## config.mk

```make
export PLATFORM = ihp-sg13g2
export DESIGN_NAME = genius_btn_debounce
export DESIGN_NICKNAME = d
export VERILOG_FILES = /design/src/rtl/genius_btn_debounce.sv
export SDC_FILE = /design/constraint.sdc
export NUM_CORES = 1
export LEC_CHECK = 0
export BUFFER_PORTS_ARGS = -buffer_cell sg13g2_buf_2
export CORE_UTILIZATION = 46
export CTS_CLUSTER_DIAMETER = 50
export CTS_CLUSTER_SIZE = 6
export DETAILED_ROUTE_END_ITERATION = 7
export PLACE_DENSITY = 0.67
export SLEW_MARGIN = 25
export SYNTH_ARGS = -nofsm -noshare
export SYNTH_HDL_FRONTEND = slang
export SYNTH_SLANG_ARGS = --single-unit
export TNS_END_PERCENT = 100
```

## constraint.sdc

```tcl
create_clock -name clock -period 2.6 [get_ports clock]
set_input_delay 0.26 -clock clock [delete_from_list [all_inputs] [get_ports clock]]
set_output_delay 0.26 -clock clock [all_outputs]
set_load 0.02 [all_outputs]
```

## src/rtl/genius_btn_debounce.sv

```systemverilog
// Two-flop synchroniser plus shared stability counter for the 3-button bus.
//   clock, reset : rising-edge clock, synchronous active-high reset
//   clear        : restart the stability count (owner FSM changes state)
//   raw[2:0]     : asynchronous active-high buttons
//   stable_vec   : synchronised button vector (bt_s)
//   stable_hit   : one-cycle strobe once bt_s has held its value for
//                  DEBOUNCE_CYCLES cycles since the last change or clear
module genius_btn_debounce #(
    parameter int unsigned DEBOUNCE_CYCLES = 50000
) (
    input  logic       clock,
    input  logic       reset,
    input  logic       clear,
    input  logic [2:0] raw,
    output logic [2:0] stable_vec,
    output logic       stable_hit
);

    // One extra count value lets the counter park past the hit value so the
    // strobe fires only once per stable period.
    localparam int unsigned CntWidth = $clog2(DEBOUNCE_CYCLES + 2);
    localparam logic [CntWidth-1:0] HitCount = CntWidth'(DEBOUNCE_CYCLES);

    logic [2:0]          sync_q;
    logic [2:0]          bt_s_q;
    logic [CntWidth-1:0] cnt_q, cnt_d;
    logic                changing;

    // bt_s is about to take a new value on the next edge.
    assign changing = (sync_q != bt_s_q);

    always_comb begin
        cnt_d = cnt_q;
        if (changing || clear) begin
            cnt_d = '0;
        end else if (cnt_q <= HitCount) begin
            cnt_d = cnt_q + 1'b1;
        end
    end

    always_ff @(posedge clock) begin
        if (reset) begin
            sync_q <= 3'b000;
            bt_s_q <= 3'b000;
            cnt_q  <= '0;
        end else begin
            sync_q <= raw;
            bt_s_q <= sync_q;
            cnt_q  <= cnt_d;
        end
    end

    assign stable_vec = bt_s_q;
    assign stable_hit = !changing && (cnt_q == HitCount);

endmodule

```

* Yosys cells after proc, flatten, opt, wreduce, memory -nomap -nowiden
Index checks and enable logic that the tools add are counted.
** Operators by class
- $add $sub $neg :: 1
- $lt $le $gt $ge :: 1
- Equality and inequality tests :: 2
- Reduce and logical (&&, ||, !) cells :: 4
** Operators with widths (number)
- $add 16x1->16 const B :: 1
- $eq 16x16->1 const B :: 1
- $le 16x16->1 const B :: 1
- $ne 3x3->1 :: 1
- $reduce_or 2->1 :: 1
- $logic_and 1x1->1 :: 1
- $logic_not 1->1 :: 1
- $logic_or 1x1->1 :: 1
** Word-level totals
- Flip-flop bits (word level) :: 22
- Bits of input ports :: 6
- Output and inout bits :: 4
- Logic and storage cells :: 11

* Longest topological paths before layout
Gate-level depths: netlist of run 1.
- Word-level depth :: 3
- Depth in mapped cells :: 8
- Depth with buffers taken out :: 5

* Worst setup path after synthesis of run 1
OpenSTA, ideal clock, no wires.
- Path kind :: reg-to-output
- Start point :: register cnt_q[0]
- End point :: output stable_hit
- Arrival time :: 873 ps
- Setup slack :: 1467 ps
- Stages on the path, launching flop included :: 4
- Path buffers :: 0
- Path through :: dfrbpq_1 > nor4_2 > nand4_1 > nor4_1
** Between the ends
- Cells in the longest elaborated chain, start to end :: 2
** RTL lines
- start, declared :: line 26 : logic [CntWidth-1:0] cnt_q, cnt_d;
- start signal, assigned :: line 49 : cnt_q <= cnt_d;
- $eq 16x16->1 :: line 54 : assign stable_hit = !changing && (cnt_q == HitCount);
- $logic_and 1x1->1 :: line 54
- end, declared :: line 16 : output logic stable_hit
No other way between the ends.

* Worst setup path in the final report of run 1
Ends and elaborated chain as after synthesis.

==> results of run 1 <==
metal layers:
layer / routed length, µm / part of all wire
Metal5: 0 / 0
Metal4: 53 / 0.017
Metal3: 1320 / 0.43
Metal2: 1670 / 0.55
area by class of cell:
class / instances / area, µm²
Sequential cell: 22 / 1080
Clock inverter: 2 / 10.9
Fill cell: 245 / 1950
Multi-Input combinational cell: 93 / 954
Inverter: 1 / 5.44
Clock buffer: 5 / 45.4
Timing Repair Buffer: 13 / 111
Tie cell: 22 / 160
cells by family after synthesis:
kind of cell	Yosys count	share of synthesized area
AOI/OAI and AO/OA	19	0.0812
xor gates and xnor gates	8	0.0547
buffers and inverters	7	0.0393
DFF	22	0.508
other	1	0.00342
and+or+nand+nor	66	0.314
per-stage QoR:
step	worst slack, ps	hold slack [ps]	total power [µW]	cell area (µm²)	cells
6_report	1160	196	596	2360	158
5_1_grt	979	162	616	2360	158
4_1_cts	1140	187	600	2360	158
3_5_place_dp	1240	279	490	2310	151
3_3_place_gp	1320	272	490	2310	151
2_1_floorplan	1470	264	483	2280	144
power by group through the flow:
stage | Sequential (µW) | Combinational (µW) | Clock, µW
2_1_floorplan | 470 | 12.7 | 0
3_3_place_gp | 470 | 19.9 | 0
3_5_place_dp | 470 | 20.3 | 0
4_1_cts | 461 | 20.3 | 119
5_1_grt | 460 | 23.3 | 133
6_report | 461 | 20.6 | 115
worst max-delay path: cells and delay by family (launching register included):
kind / cells / cell delay [ps]
buffers and inverters: 1 / 150
AND/OR/NAND/NOR: 3 / 590
flip-flops: 1 / 240
registers in the layout, indices dropped and copies added (netlist names):
register and flops:
stable_vec 3, sync_q 3, cnt_q 16
worst max-delay path by stage:
stage	start	end	slack (ps)	cells past startpoint
finish	cnt_q[0]$_SDFFE_PP0P_	stable_hit	1160	4
global route	cnt_q[0]$_SDFFE_PP0P_	stable_hit	980	4
CTS	cnt_q[0]$_SDFFE_PP0P_	stable_hit	1140	4
detailed placement	cnt_q[0]$_SDFFE_PP0P_	cnt_q[1]$_SDFFE_PP0P_	1240	6
global placement	cnt_q[0]$_SDFFE_PP0P_	cnt_q[1]$_SDFFE_PP0P_	1320	6
floorplan	cnt_q[0]$_SDFFE_PP0P_	stable_hit	1470	3
placed cells by master, fill, tap and decap left out:
cell type	synthesis	routed
or4_1	1	1
a21oi_1	10	10
inv_1	1	3
buf_2	2	14
nand2b_1	4	4
nor4_1	1	1
nand3_1	6	6
o21ai_1	9	9
dfrbpq_1	22	22
nor2_1	10	10
and4_2	1	1
xnor2_1	3	3
and2_1	5	5
buf_1	1	4
tiehi	1	22
and3_1	1	1
nor3_1	4	4
nor4_2	1	1
or3_1	2	2
and4_1	3	3
nor2b_1	8	8
nand4_1	8	8
xor2_1	5	5
or3_2	5	5
nand2_1	6	6
==> out/results.ini, run 1 <==
[status]
status = completed

[floorplanning]
core_um2 = 4320
die_area_um2 = 10600
die_h_um = 103
io_pins = 10
fp.dieW_um = 103
nWellTaps = 0
fp-row-count = 17
initial_core_util = 0.492

[clock_network]
htreeDepth = 2
cts_made_buffers = 5
numClockSinks = 22
clock_latency_ps = 210
cts_tree = done
clk_pin_slew_ps = 60
root_buffer = buf_2
cts_resized = 0
ctsHoldBuffers = 0
clock_path_buffers = 2
postCtsSetupBuffers = 0

[setup_path]
crit-reg2reg-launch = cnt_q[0]$_SDFFE_PP0P_
critPathArrivalTime_ps = 1180
cp.required_ps = 2340
crit_fanout = 6
crit_chain = nor4_2 -> nand4_1 -> nor4_1 -> buf_2
reg2reg_slack_ps = 1220
cp_slowest_cell = dfrbpq_1
max_stage_delay_ps = 240
cp-end-kind = output port
path_class = flip-flop to output port
rr_worst_depth = 6
r2r-end = cnt_q[1]$_SDFFE_PP0P_
crit_path_start_kind = flip-flop

[power]
internal_power_uw = 509
seq_power_share = 0.773
vdd_drop_max_mv = 1.14
cellPowerDensity_nw_per_um2 = 252
swShare = 0.147
p_switching_uw = 87.8
pwr-share-comb = 0.034
p_leak_uw = 0.129
clock_power_share = 0.192

[detailed_routing]
vias = 918
drc_errors = 0
ant_nets = 0
firstDrtPassIters = 4
wire_per_inst_um = 19.3
via_per_inst = 5.81
first_iter_violations = 59
wirelength_um = 3040

[grt]
grt_util_metal2 = 0.119
grtUsagemetal4 = 0
grt_pass1_vias = 920
grt_pass1_wl_um = 5230
grt_max_degree = 9
use_metal3 = 0.0699
track_usage = 0.0455
busiest_layer = Metal2
antenna_found_initial = 0
overflow = 0

[synthesis]
synthesis.area_um2 = 2120
yosys.area.top_type = dfrbpq_1
ys_seq_area_frac = 0.508
synth.area.top_cells = dfrbpq_1 51%, a21oi_1 4.3%, nand4_1 4.1%
postSynthAreaPerCell_um2 = 17.3
synth.ff_latch_count = 22
syn_inst = 123
synth_most_common_cell = dfrbpq_1
ys_warn_count = 1
synthFlopType = dfrbpq_1
synth.cells.most_frequent = 22 x dfrbpq_1, 10 x a21oi_1, 10 x nor2_1
yosysTopAreaCellShare = 0.508
ys_types = 27

[worst_hold_path]
min_from = raw[1]
holdPathEnd = sync_q[1]$_SDFF_PP0_
hold_depth = 2
hold_path_class = primary input to flip-flop

[sta]
min_period_ps = 1440
fin_setup_tns_ps = 0
relSlewSlack = 0.921
final-hold-violation-count = 0
tightest_slew_ps = 198
rsz0062_at_grt = no
clock.fmax_mhz = 695
skew_ps = 6.46
slew_viol_final = 0
post-route-period-util = 0.553
setup_viol = 0
fanout_violations = 0

[place]
place.gp.congestion = 0.451
dpl.hpwl_um = 2320
port_buffers = 9

[final_layout]
antenna_cells = 0
drive_gt1_frac = 0.133
layout.nets = 164
area_growth_pct = 11.4
fin_util = 0.547

[job]
max_cap_viol_count = 0

Note: power is estimated with default switching activity, not from simulation.
==> run 2, diff against run 1 <==
==> constraint.sdc (replaced) <==
create_clock -name clock -period 1.45 [get_ports clock]
set_input_delay 0.145 -clock clock [delete_from_list [all_inputs] [get_ports clock]]
set_output_delay 0.145 -clock clock [all_outputs]
set_load 0.02 [all_outputs]
==> run 2 against run 1 <==
Clock power grew 73%; setup slack lost 1000 ps; via count grew 1.3%; cell count grew 1.3%; sequential cell count is the same; wire length grew 3.0%; sequential share of layout area shrank 0.52 points; design area grew 1.2%; power grew 78%; critical endpoint is now cnt_q[5]$_SDFFE_PP0P_; highest routed layer unchanged.
==> out/results.ini, run 2 (synthesis results as in run 1) <==
[clock_network]
htreeDepth = 2  ; unchanged
clock_latency_ps = 200  ; about the same
postCtsSetupBuffers = 0  ; unchanged
clock_path_buffers = 2  ; unchanged
ctsHoldBuffers = 0  ; unchanged
clk_pin_slew_ps = 70  ; about the same
numClockSinks = 22  ; unchanged
cts_resized = 0  ; unchanged
cts_tree = done
root_buffer = buf_2
cts_made_buffers = 5  ; unchanged

[sta]
min_period_ps = 1300
fin_setup_tns_ps = 0  ; unchanged
fanout_violations = 0  ; unchanged
skew_ps = 8.09  ; +1.63 ps
setup_viol = 0  ; unchanged
clock.fmax_mhz = 771
tightest_slew_ps = 196  ; -1.58 ps
relSlewSlack = 0.922  ; about the same
post-route-period-util = 0.895
final-hold-violation-count = 0  ; unchanged
rsz0062_at_grt = no
slew_viol_final = 0  ; unchanged
whs_ps = 94.1  ; -102 ps

[floorplanning]
die_area_um2 = 10600  ; unchanged
fp.dieW_um = 103  ; unchanged
core_um2 = 4320  ; unchanged
io_pins = 10  ; unchanged
nWellTaps = 0  ; unchanged
die_h_um = 103  ; unchanged
initial_core_util = 0.492  ; unchanged
fp-row-count = 17  ; unchanged

[setup_path]
endpoint = cnt_q[5]$_SDFFE_PP0P_
max_stage_delay_ps = 240  ; about the same
cp-end-kind = flip-flop
crit_fanout = 7  ; +1
critPathArrivalTime_ps = 1370  ; +190 ps
worst-path-buf-inv = 1  ; unchanged
path_class = flip-flop to flip-flop
crit-reg2reg-launch = cnt_q[0]$_SDFFE_PP0P_
crit_path_start_kind = flip-flop
rr_worst_depth = 6  ; unchanged
reg2reg_slack_ps = 150  ; -1070 ps
crit_family = simple AND/OR/NAND/NOR gates
r2r-end = cnt_q[5]$_SDFFE_PP0P_
startpoint = cnt_q[0]$_SDFFE_PP0P_
cp_num_cells = 6  ; +2
cp_slowest_cell = dfrbpq_1
cp.required_ps = 1520  ; -820 ps
crit_chain = nor4_2 -> nand4_1 -> and4_1 -> buf_1 -> or3_2 -> a21oi_1

[grt]
grt_max_degree = 9  ; unchanged
antenna_found_initial = 0  ; unchanged
grt_pass1_wl_um = 5230  ; unchanged
track_usage = 0.0460  ; +0.000493
grt_pass1_vias = 911  ; -0.98%
overflow = 0  ; unchanged

[detailed_routing]
wl_metal4_um = 129  ; +140%
wl_metal2_um = 1710  ; +2.6%
ant_nets = 0  ; unchanged
dr_wl_metal3_um = 1290  ; -2.0%
drc_errors = 0  ; unchanged
wirelength_um = 3140  ; +3.0%
routed.top_layer = Metal4
wire_per_inst_um = 19.6  ; +1.7%
via_per_inst = 5.81  ; about the same
first_iter_violations = 76  ; +29%
vias = 930  ; +1.3%
firstDrtPassIters = 4  ; unchanged

[job]
max_cap_viol_count = 0  ; unchanged

[final_layout]
antenna_cells = 0  ; unchanged
largest_reg_flops = 16  ; unchanged
layout.nets = 166  ; +1.2%
layout_common_cells = 22 x dfrbpq_1, 22 x tiehi, 15 x buf_2
fin_util = 0.554  ; +0.00630
area_growth_pct = 12.6
drive_gt1_frac = 0.144  ; +0.0108
top_register = cnt_q

[power]
cellPowerDensity_nw_per_um2 = 445  ; +76%
vdd_drop_max_mv = 4.54  ; +300%
p_leak_uw = 0.128  ; -0.92%

[place]
place.gp.congestion = 0.451  ; about the same
port_buffers = 9  ; unchanged
dpl.hpwl_um = 2420  ; +4.4%

[status]
status = completed

[worst_hold_path]
hold_path_class = primary input to flip-flop

run 2: cell types whose count changed in the layout (fill, tap and decap cells not counted):
cell / delta
nor4_2: +1
nor4_1: -1
buf_2: +1
buf_1: +1
run 2: area by class of cell:
| cell class | count | area [µm²] |
|---|---|---|
| fillers | 244 | 1930 |
| flip-flops and latches | 22 | 1080 |
| multi-input cells | 93 | 965 |
| tie cells | 22 | 160 |
| repair buffers | 15 | 127 |
| clock buffers | 5 | 45.4 |
| clock inverters | 2 | 10.9 |
| inverters | 1 | 5.44 |
run 2: stage by stage:
step / setup slack (ps) / total power [µW] / instances / area, µm²
3_5_place_dp: 209 / 879 / 153 / 2320
4_1_cts: 87.6 / 1070 / 160 / 2380
5_1_grt: 16.4 / 1100 / 160 / 2390
6_report: 153 / 1060 / 160 / 2390
2_1_floorplan: 331 / 866 / 144 / 2280
3_3_place_gp: 262 / 878 / 153 / 2320
run 2: worst register-to-register path, stage by stage, from the launching register on:
cell and delay (ps):
dfrbpq_1 240, nor4_2 160, nand4_1 220, and4_1 160, buf_1 130, or3_2 200, a21oi_1 70
run 2: worst min path at each step:
stage | start | to | slack, ps | cells past startpoint
2_1_floorplan | reset | stable_vec[0]$_SDFF_PP0_ | 200 | 1
3_3_place_gp | sync_q[2]$_SDFF_PP0_ | stable_vec[2]$_SDFF_PP0_ | 270 | 1
3_5_place_dp | sync_q[0]$_SDFF_PP0_ | stable_vec[0]$_SDFF_PP0_ | 280 | 1
4_1_cts | raw[0] | sync_q[0]$_SDFF_PP0_ | 80 | 2
5_1_grt | raw[0] | sync_q[0]$_SDFF_PP0_ | 60 | 2
6_report | raw[0] | sync_q[0]$_SDFF_PP0_ | 90 | 2
run 2: per-layer routing:
layer,global-route usage,vias up
Metal1,-,503
Metal5,0,-
Metal2,0.118,402
Metal4,0.00185,0
Metal3,0.0706,25
run 2: where the power goes:
group          switching (µW)  internal, µW  total [µW]
Sequential               3.94           823         827
Combinational            21.1          16.4        37.5
Clock                     125          73.1         199
==> run 3, diff against run 2 <==
==> constraint.sdc (replaced) <==
create_clock -name clock -period 1.45 [get_ports clock]
set_input_delay 0.145 -clock clock [delete_from_list [all_inputs] [get_ports clock]]
set_output_delay 0.145 -clock clock [all_outputs]
set_load 0.1 [all_outputs]
==> run 3 against run 2 <==
Core utilization is 0.67 points higher; setup slack better by 10 ps; combinational power is 23% higher; worst hold slack worse by 7.1 ps; power is 2.3% higher; sequential share of layout area is 0.17 points lower; die area stayed put; wire length is 3.9% lower; largest cell class unchanged; critical path type is now flip-flop to output port; critical path depth is 1 lower.
==> out/results.ini, run 3 (synthesis results as in run 1) <==
[clock_network]
htreeDepth = 2  ; unchanged
postCtsSetupBuffers = 0  ; unchanged
numClockSinks = 22  ; unchanged
clock_latency_ps = 200  ; about the same
cts_resized = 0  ; unchanged
ctsHoldBuffers = 0  ; unchanged
clock_path_buffers = 2  ; unchanged
clk_pin_slew_ps = 70  ; about the same
cts_made_buffers = 5  ; unchanged
root_buffer = buf_2
cts_tree = done

[final_layout]
area_growth_pct = 14.0
antenna_cells = 0  ; unchanged
layout.nets = 166  ; unchanged
layout_common_cells = 22 x tiehi, 17 x dfrbpq_1, 13 x buf_2
fill_cells = 246  ; +0.82%
fin_util = 0.561  ; +0.00672
largest_reg_flops = 16  ; unchanged
top_register = cnt_q
drive_gt1_frac = 0.168  ; +0.0240
layout_commonest_cell = tiehi
final_cell_area_um2 = 2420  ; +1.2%

[power]
cellPowerDensity_nw_per_um2 = 449  ; +1.0%
vdd_drop_max_mv = 3.04  ; -33%
finalPower_uw = 1090  ; +2.3%
p_leak_uw = 0.126  ; -1.4%

[grt]
antenna_found_initial = 0  ; unchanged
grt_pass1_vias = 911  ; unchanged
overflow = 0  ; unchanged
grt_pass1_wl_um = 5290  ; +1.1%
grt_max_degree = 9  ; unchanged
track_usage = 0.0463  ; +0.000296

[setup_path]
cp-end-kind = output port
cp.required_ps = 1310  ; -210 ps
rr_worst_depth = 6  ; unchanged
reg2reg_slack_ps = 170  ; +20 ps
startpoint = cnt_q[1]$_SDFFE_PP0P_
r2r-end = cnt_q[4]$_SDFFE_PP0P_
path_class = flip-flop to output port
crit-reg2reg-launch = cnt_q[1]$_SDFFE_PP0P_
crit_fanout = 6  ; -1
critPathArrivalTime_ps = 1140  ; -230 ps
crit_path_start_kind = flip-flop
endpoint = stable_hit

[sta]
skew_ps = 8.29  ; +0.203 ps
post-route-period-util = 0.888  ; -0.00687
setup_viol = 0  ; unchanged
slew_viol_final = 0  ; unchanged
relSlewSlack = 0.914  ; -0.00810
final-hold-violation-count = 0  ; unchanged
fanout_violations = 0  ; unchanged
clock.fmax_mhz = 777  ; +0.77%
tightest_slew_ps = 216  ; +20.3 ps
rsz0062_at_grt = no
whs_ps = 87.0  ; -7.09 ps
min_period_ps = 1290  ; -9.96 ps
fin_setup_tns_ps = 0  ; unchanged

[detailed_routing]
wirelength_um = 3010  ; -3.9%
vias = 871  ; -6.3%
first_iter_violations = 116  ; +53%
drc_errors = 0  ; unchanged
via_per_inst = 5.41  ; -6.9%
ant_nets = 0  ; unchanged
firstDrtPassIters = 4  ; unchanged
wire_per_inst_um = 18.7  ; -4.5%

[floorplanning]
initial_core_util = 0.492  ; unchanged
nWellTaps = 0  ; unchanged
fp.dieW_um = 103  ; unchanged
core_um2 = 4320  ; unchanged
die_area_um2 = 10600  ; unchanged
fp-row-count = 17  ; unchanged
io_pins = 10  ; unchanged
die_h_um = 103  ; unchanged

[place]
dpl.hpwl_um = 2330  ; -3.9%
place.gp.congestion = 0.490  ; +8.6%
dpl_cell_area_um2 = 2340  ; +0.62%
port_buffers = 9  ; unchanged

[worst_hold_path]
hold_path_class = primary input to flip-flop

[job]
max_cap_viol_count = 0  ; unchanged

[status]
status = completed

-- run 3: changes by cell type in the layout (fill, tap and decap cells not counted) --
cell and change:
buf_1 +2, buf_2 -2, dfrbpq_2 +5, buf_8 +1, dfrbpq_1 -5
-- run 3: layout make-up --
class	count	area, µm²	area share
timing repair buffer	15	140	0.0577
clock inverter	2	10.9	0.00450
tie	22	160	0.0660
inverter	1	5.44	0.00225
multi-input combinational	93	965	0.399
sequential	22	1090	0.449
clock buffer	6	52.6	0.0217
-- run 3: layer usage --
layer	track usage	up-vias	wire length, µm
Metal1	-	501	-
Metal5	0	-	0
Metal3	0.0679	5	1240
Metal4	0	0	47
Metal2	0.125	365	1730
-- run 3: metrics by stage --
step	setup slack, ps	instances
CTS	27.2	161
global route	13.0	161
floorplan	-0.0774	144
finish	163	161
global placement	203	153
detailed placement	176	153
-- run 3: worst min-delay path by stage --
stage                          endpoint  slack, ps  depth (start not counted)                  from
2_1_floorplan  stable_vec[0]$_SDFF_PP0_        200                          1                 reset
3_3_place_gp   stable_vec[0]$_SDFF_PP0_        270                          1  sync_q[0]$_SDFF_PP0_
3_5_place_dp   stable_vec[2]$_SDFF_PP0_        270                          1  sync_q[2]$_SDFF_PP0_
4_1_cts            sync_q[1]$_SDFF_PP0_         80                          2                raw[1]
5_1_grt            sync_q[1]$_SDFF_PP0_         50                          2                raw[1]
6_report           sync_q[1]$_SDFF_PP0_         90                          2                raw[1]
-- run 3: critical path, stage by stage (launching register included) --
cell,delay [ps]
dfrbpq_1,240
nor4_2,150
nand4_1,150
buf_1,120
nor4_2,140
buf_8,160
-- run 3: power breakdown --
part           switching [µW]  internal, µW
combinational            29.6          16.6
clock                     132          80.8
sequential               4.02           824
total                     166           922
